<file path="src/rtl/muldiv_pkg.sv">
// Shared types and constants for the iterative RV32M multiply/divide unit.
package muldiv_pkg;

    localparam int MDU_ITER    = 32;
    localparam int MDU_LATENCY = 33;

    typedef enum logic [2:0] {
        OP_MUL    = 3'b000,
        OP_MULH   = 3'b001,
        OP_MULHSU = 3'b010,
        OP_MULHU  = 3'b011,
        OP_DIV    = 3'b100,
        OP_DIVU   = 3'b101,
        OP_REM    = 3'b110,
        OP_REMU   = 3'b111
    } mdu_op_t;

    typedef enum logic [1:0] {
        IDLE = 2'd0,
        CALC = 2'd1,
        DONE = 2'd2
    } mdu_state_t;

endpackage

</file>
<file path="src/rtl/muldiv_unit.sv">
// Iterative RV32M multiply/divide: MSB-first shift-add multiply and restoring
// divide sharing one 64-bit accumulator, fixed 33-cycle start-to-done latency.
module muldiv_unit
    import muldiv_pkg::*;
#(
    parameter int DATA_WIDTH    = 32,
    parameter int ADDRESS_WIDTH = 5
) (
    input  logic                     clk,
    input  logic                     rst,
    input  logic                     start,
    input  logic [2:0]               funct3,
    input  logic [DATA_WIDTH-1:0]    op_a,
    input  logic [DATA_WIDTH-1:0]    op_b,
    input  logic [ADDRESS_WIDTH-1:0] rd_in,
    output logic                     busy,
    output logic                     done,
    output logic [DATA_WIDTH-1:0]    result,
    output logic [ADDRESS_WIDTH-1:0] rd_out
);

    localparam int W  = DATA_WIDTH;
    localparam int CW = $clog2(W);
    localparam logic [CW-1:0] LAST_ITER = CW'(MDU_ITER - 1);

    mdu_state_t             state_reg;
    mdu_op_t                op_reg;
    logic [ADDRESS_WIDTH-1:0] rd_reg;
    logic [W-1:0]           a_abs_reg;
    logic [W-1:0]           b_abs_reg;
    logic                   neg_reg;
    logic                   div0_reg;
    logic                   ovf_reg;
    logic [2*W-1:0]         acc_reg;
    logic [CW-1:0]          cnt_reg;

    // Accept-time operand conditioning
    mdu_op_t      op_in;
    logic         a_signed, b_signed, a_neg, b_neg, neg_in, div0_in, ovf_in;
    logic [W-1:0] a_abs_in, b_abs_in;

    always_comb begin
        op_in    = mdu_op_t'(funct3);
        a_signed = (op_in == OP_MULH) || (op_in == OP_MULHSU) ||
                   (op_in == OP_DIV)  || (op_in == OP_REM);
        b_signed = (op_in == OP_MULH) || (op_in == OP_DIV) || (op_in == OP_REM);
        a_neg    = a_signed && op_a[W-1];
        b_neg    = b_signed && op_b[W-1];
        a_abs_in = a_neg ? -op_a : op_a;
        b_abs_in = b_neg ? -op_b : op_b;
        // Remainders follow the dividend; everything else follows sign(a)^sign(b)
        neg_in   = ((op_in == OP_REM) || (op_in == OP_REMU)) ? a_neg : (a_neg ^ b_neg);
        div0_in  = (op_b == '0);
        ovf_in   = (op_in == OP_DIV || op_in == OP_REM) &&
                   (op_a == {1'b1, {(W-1){1'b0}}}) && (op_b == '1);
    end

    // One iteration of the shared datapath, operands consumed MSB first
    logic [CW-1:0]  idx;
    logic [W:0]     rem_trial, rem_diff;
    logic [2*W-1:0] acc_next;

    always_comb begin
        idx       = CW'(W - 1) - cnt_reg;
        rem_trial = {acc_reg[2*W-1:W], a_abs_reg[idx]};
        rem_diff  = rem_trial - {1'b0, b_abs_reg};
        if (op_reg[2]) begin
            if (!rem_diff[W])
                acc_next = {rem_diff[W-1:0], acc_reg[W-2:0], 1'b1};
            else
                acc_next = {rem_trial[W-1:0], acc_reg[W-2:0], 1'b0};
        end else begin
            acc_next = {acc_reg[2*W-2:0], 1'b0} +
                       (b_abs_reg[idx] ? {{W{1'b0}}, a_abs_reg} : {(2*W){1'b0}});
        end
    end

    // Final result built from the last iteration so it can be registered in DONE
    logic [2*W-1:0] prod_fix;
    logic [W-1:0]   quot, remd, result_next;

    always_comb begin
        prod_fix    = neg_reg ? -acc_next : acc_next;
        quot        = acc_next[W-1:0];
        remd        = acc_next[2*W-1:W];
        result_next = '0;
        case (op_reg)
            OP_MUL:                       result_next = prod_fix[W-1:0];
            OP_MULH, OP_MULHSU, OP_MULHU: result_next = prod_fix[2*W-1:W];
            OP_DIV, OP_DIVU: begin
                if (div0_reg)      result_next = '1;
                else if (ovf_reg)  result_next = {1'b1, {(W-1){1'b0}}};
                else               result_next = neg_reg ? -quot : quot;
            end
            default: begin
                // Divide-by-zero returns the original dividend, rebuilt from |a| and its sign
                if (div0_reg)      result_next = neg_reg ? -a_abs_reg : a_abs_reg;
                else if (ovf_reg)  result_next = '0;
                else               result_next = neg_reg ? -remd : remd;
            end
        endcase
    end

    always_ff @(posedge clk) begin
        if (rst) begin
            state_reg <= IDLE;
            op_reg    <= OP_MUL;
            rd_reg    <= '0;
            a_abs_reg <= '0;
            b_abs_reg <= '0;
            neg_reg   <= 1'b0;
            div0_reg  <= 1'b0;
            ovf_reg   <= 1'b0;
            acc_reg   <= '0;
            cnt_reg   <= '0;
            busy      <= 1'b0;
            done      <= 1'b0;
            result    <= '0;
            rd_out    <= '0;
        end else begin
            case (state_reg)
                CALC: begin
                    acc_reg <= acc_next;
                    cnt_reg <= cnt_reg + 1'b1;
                    if (cnt_reg == LAST_ITER) begin
                        state_reg <= DONE;
                        busy      <= 1'b0;
                        done      <= 1'b1;
                        result    <= result_next;
                        rd_out    <= rd_reg;
                    end
                end
                default: begin
                    done <= 1'b0;
                    if (start) begin
                        state_reg <= CALC;
                        busy      <= 1'b1;
                        op_reg    <= op_in;
                        rd_reg    <= rd_in;
                        a_abs_reg <= a_abs_in;
                        b_abs_reg <= b_abs_in;
                        neg_reg   <= neg_in;
                        div0_reg  <= div0_in;
                        ovf_reg   <= ovf_in;
                        acc_reg   <= '0;
                        cnt_reg   <= '0;
                    end else begin
                        state_reg <= IDLE;
                    end
                end
            endcase
        end
    end

endmodule

</file>
<file path="config.mk">
export PLATFORM = ihp-sg13g2
export DESIGN_NAME = muldiv_unit
export DESIGN_NICKNAME = d
export VERILOG_FILES = /design/src/rtl/muldiv_pkg.sv /design/src/rtl/muldiv_unit.sv
export SDC_FILE = /design/constraint.sdc
export NUM_CORES = 1
export LEC_CHECK = 0
export ABC_AREA = 1
export BUFFER_PORTS_ARGS = -buffer_cell sg13g2_buf_2
export CORE_MARGIN = 25
export CORE_UTILIZATION = 35
export CTS_CLUSTER_SIZE = 4
export DETAILED_ROUTE_END_ITERATION = 7
export HOLD_SLACK_MARGIN = 0.1
export PLACE_DENSITY = 0.49
export SLEW_MARGIN = 20
export SYNTH_ARGS = -nofsm -noshare
export SYNTH_HDL_FRONTEND = slang
export SYNTH_SLANG_ARGS = --single-unit
</file>
<file path="constraint.sdc">
create_clock -name clk -period 5.5 [get_ports clk]
set_input_delay 0.55 -clock clk [delete_from_list [all_inputs] [get_ports clk]]
set_output_delay 0.55 -clock clk [all_outputs]
set_load 0.01 [all_outputs]
</file>
==> impl_metrics.py <==
metrics = {
    "status": {
        "status": "finished, violations left",
        "violations": "fanout limit",
    },
    "sta": {
        "tightestPinTransition_ps": 490,
        "period_share_pct": 96.5,
        "finalSetupViolCount": 0,
        "rsz0062_at_grt": "yes",
        "finalHoldViolCount": 0,
        "period_needed_ps": 5310,
        "fmax_ghz": 0.188,
        "finalWorstSetupSlack_ps": 193,
        "maxSlewViolCount": 0,
        "fin_worst_skew_ps": 24.8,
        "drv_fanout": 1,
        "slew_headroom_pct": 80.5,
    },
    "routing": {
        "first_pass_iters": 5,
        "drcViolationCount": 0,
        "drt-initial-drc-count": 1147,
        "routed_wl_um": 97200,
        "final_antenna_net_count": 0,
        "avgViaCountPerCell": 6.05,
        "vias": 19500,
        "wl_per_cell_um": 30.2,
    },
    "critical_path": {
        "r2r_start": "cnt_reg[1]",
        "cpMostUsedCell": "buf_1",
        "critPathArrivalTime_ps": 5490,
        "end_kind": "flip-flop",
        "r2r_slack_ps": 190,
        "r2r_end": "result[26]",
        "ff2ff_path_depth": 64,
        "cp_max_fo": 7,
        "cp_top_family": "buffers and inverters",
        "cp.required_ps": 5690,
        "crit_path_start_kind": "flip-flop",
        "cp_num_buf_inv": 37,
        "critical_path_cell_count": 64,
        "critical_path_class": "flip-flop to flip-flop",
        "slowest_delay_ps": 240,
        "worst_path_max_delay_cell": "dfrbpq_2",
    },
    "floorplan": {
        "die_x_um": 351,
        "fp-row-count": 79,
        "chipHeight_um": 351,
        "dieArea_mm2": 0.123,
        "taps": 0,
        "io_pins": 114,
        "core_mm2": 0.0897,
        "initial_core_util_pct": 35.4,
    },
    "pwr": {
        "p_int_mw": 3.47,
        "swShare_pct": 24.9,
        "p_per_area_mw_per_mm2": 126,
        "ir_drop_mv": 3.49,
        "p_leak_nw": 3420,
        "pwr-share-comb_pct": 17.8,
        "p_clk_share_pct": 40.1,
        "p_switching_mw": 1.15,
        "pwr-share-seq_pct": 42.1,
    },
    "hold_path": {
        "min_from": "acc_reg[11]",
        "hold_path_depth": 2,
        "min_to": "acc_reg[11]",
        "min_path_type": "flip-flop to flip-flop",
    },
    "logic_synthesis": {
        "synth_common_cells": "439 x nand2_1, 362 x o21ai_1, 325 x inv_1",
        "synth-seq-cells": 185,
        "post-synth-top-area-cell": "dfrbpq_1",
        "yosysMostFrequentCell": "nand2_1",
        "ys_seq_area_share_pct": 28.5,
        "synth.avg_cell_area_um2": 11.3,
        "ys_warn_count": 1,
        "synthTopCellsByArea": "dfrbpq_1 29%, o21ai_1 10%, nand2_1 10%",
        "yosysTopAreaCellShare_pct": 28.5,
        "synthCells": 2808,
        "netlist_area_mm2": 0.0318,
        "synthDistinctLibCells": 35,
        "synth_ff_type": "dfrbpq_1",
    },
    "place": {
        "placement.setup.worst_slack_ps": -73.0,
        "dpl.hpwl_um": 81000,
        "gp_congestion": 0.531,
        "portBuffers": 113,
        "place_inst": 3104,
    },
    "clock_tree": {
        "clk_latency_ps": 320,
        "cts-root-buf": "buf_16",
        "h-tree-depth": 5,
        "cts_buffers": 49,
        "clockBufferDepth": 3,
        "postCtsHoldBufs": 0,
        "clk_pin_slew_ps": 20,
        "cts_tree": "done",
        "cts_sinks": 185,
    },
    "layout": {
        "layoutNonFillerInstCount": 3222,
        "nets": 3292,
        "multiInputGateArea_mm2": 0.0190,
        "synthToLayoutAreaGrowth_pct": 15.5,
        "final-seq-area_mm2": 0.00908,
        "fillers": 6023,
        "insertedDiodeCount": 0,
        "largest_reg_flops": 64,
        "drive_above_1_share_pct": 9.62,
    },
    "global_routing": {
        "grtUsageTotal_pct": 10.1,
        "grt_overflow": 0,
        "grt_pass1_vias": 19000,
        "antenna_found_initial": 0,
        "grt_max_degree": 17,
        "grt_pass1_wl_um": 139000,
    },
    "flow_run": {
        "max-cap-violations": 0,
    },
}
==> cell usage in the layout, fill, tap and decap left out, types with 4 or more instances in the layout <==
cell | Yosys | routed
a22oi_1 | 19 | 19
inv_4 | 1 | 4
nand3b_1 | 17 | 17
nor2b_2 | 4 | 4
a21oi_2 | 9 | 10
a221oi_1 | 16 | 16
tiehi | 1 | 185
inv_2 | 3 | 9
and2_1 | 15 | 15
nand2b_1 | 53 | 53
nor3_2 | 10 | 11
nor3_1 | 66 | 65
buf_2 | 20 | 128
buf_16 | 2 | 49
nand4_1 | 25 | 25
dfrbpq_1 | 185 | 177
a21o_1 | 10 | 10
nand3_1 | 167 | 167
nor4_1 | 11 | 10
nor2b_1 | 36 | 36
xnor2_1 | 125 | 125
a21oi_1 | 310 | 309
inv_1 | 325 | 323
buf_8 | 12 | 6
o21ai_1 | 362 | 362
nor2_2 | 10 | 10
nor2_1 | 268 | 268
nand2_2 | 66 | 67
nand2_1 | 439 | 438
xor2_1 | 34 | 34
dfrbpq_2 | 0 | 8
buf_1 | 177 | 255
==> power by group through the flow <==
| stage | Combinational [mW] | Clock [mW] | Sequential [mW] |
|---|---|---|---|
| 3_3_place_gp | 0.758 | 0 | 1.96 |
| 4_1_cts | 0.765 | 1.87 | 1.95 |
| 3_5_place_dp | 0.761 | 0 | 1.96 |
| 5_1_grt | 0.911 | 1.93 | 1.96 |
| 2_1_floorplan | 0.568 | 0 | 1.92 |
| 6_report | 0.825 | 1.85 | 1.95 |
==> layer usage <==
| layer | vias up | wire length (um) | global-route usage, % |
|---|---|---|---|
| Metal2 | 8967 | 42800 | 20.9 |
| Metal1 | 9895 | - | - |
| Metal3 | 624 | 49400 | 18.9 |
| Metal4 | 12 | 4940 | 0.819 |
| Metal5 | - | 31 | 0 |
==> kinds of logic after synthesis <==
group | share of synthesized area [%]
xor+xnor | 7.26
other cells | 0.0228
compound gates | 21.4
simple gates | 31.1
flops | 28.5
buf+inv | 11.7
==> worst max path at each step <==
stage	startpoint	slack, ps	end
5_1_grt	cnt_reg[1]	-160	result[26]
4_1_cts	cnt_reg[1]	50	result[8]
3_5_place_dp	cnt_reg[1]	-70	result[8]
3_3_place_gp	cnt_reg[0]	-40	result[8]
2_1_floorplan	cnt_reg[0]	1390	result[10]
6_report	cnt_reg[1]	190	result[26]
==> through the flow <==
stage | setup TNS [ps] | hold WS (ps) | total power [mW] | area (um2) | utilization [%]
after floorplan | 0 | 268 | 2.48 | 33100 | -
after global placement | -60.5 | 281 | 2.72 | 33800 | 37.7
after detailed placement | -254 | 283 | 2.72 | 33800 | 37.7
after CTS | 0 | 289 | 4.58 | 36100 | 40.2
after global routing | -1500 | 302 | 4.80 | 36700 | 40.9
final | 0 | 286 | 4.62 | 36700 | 40.9
==> worst min-delay path: cells and delay by family (launching register included) <==
kind | cells | cell delay (ps)
AO/OA/AOI/OAI | 1 | 40
flip-flops | 1 | 170
AND/OR/NAND/NOR | 1 | 40
==> area by class of cell <==
type,instances,area share [%]
Multi-Input combinational cell,2076,51.8
Sequential cell,185,24.7
Timing Repair Buffer,391,8.67
Clock buffer,49,6.05
Inverter,329,4.98
Tie cell,185,3.66
Clock inverter,7,0.104
==> timing repair <==
item                       CTS  global route
setup buffers                2            60
gates cloned                 0             0
setup endpoints to repair    9            32
resized for setup            0            40
pin swaps                    2            19
Power figures use the tool's default switching activity.
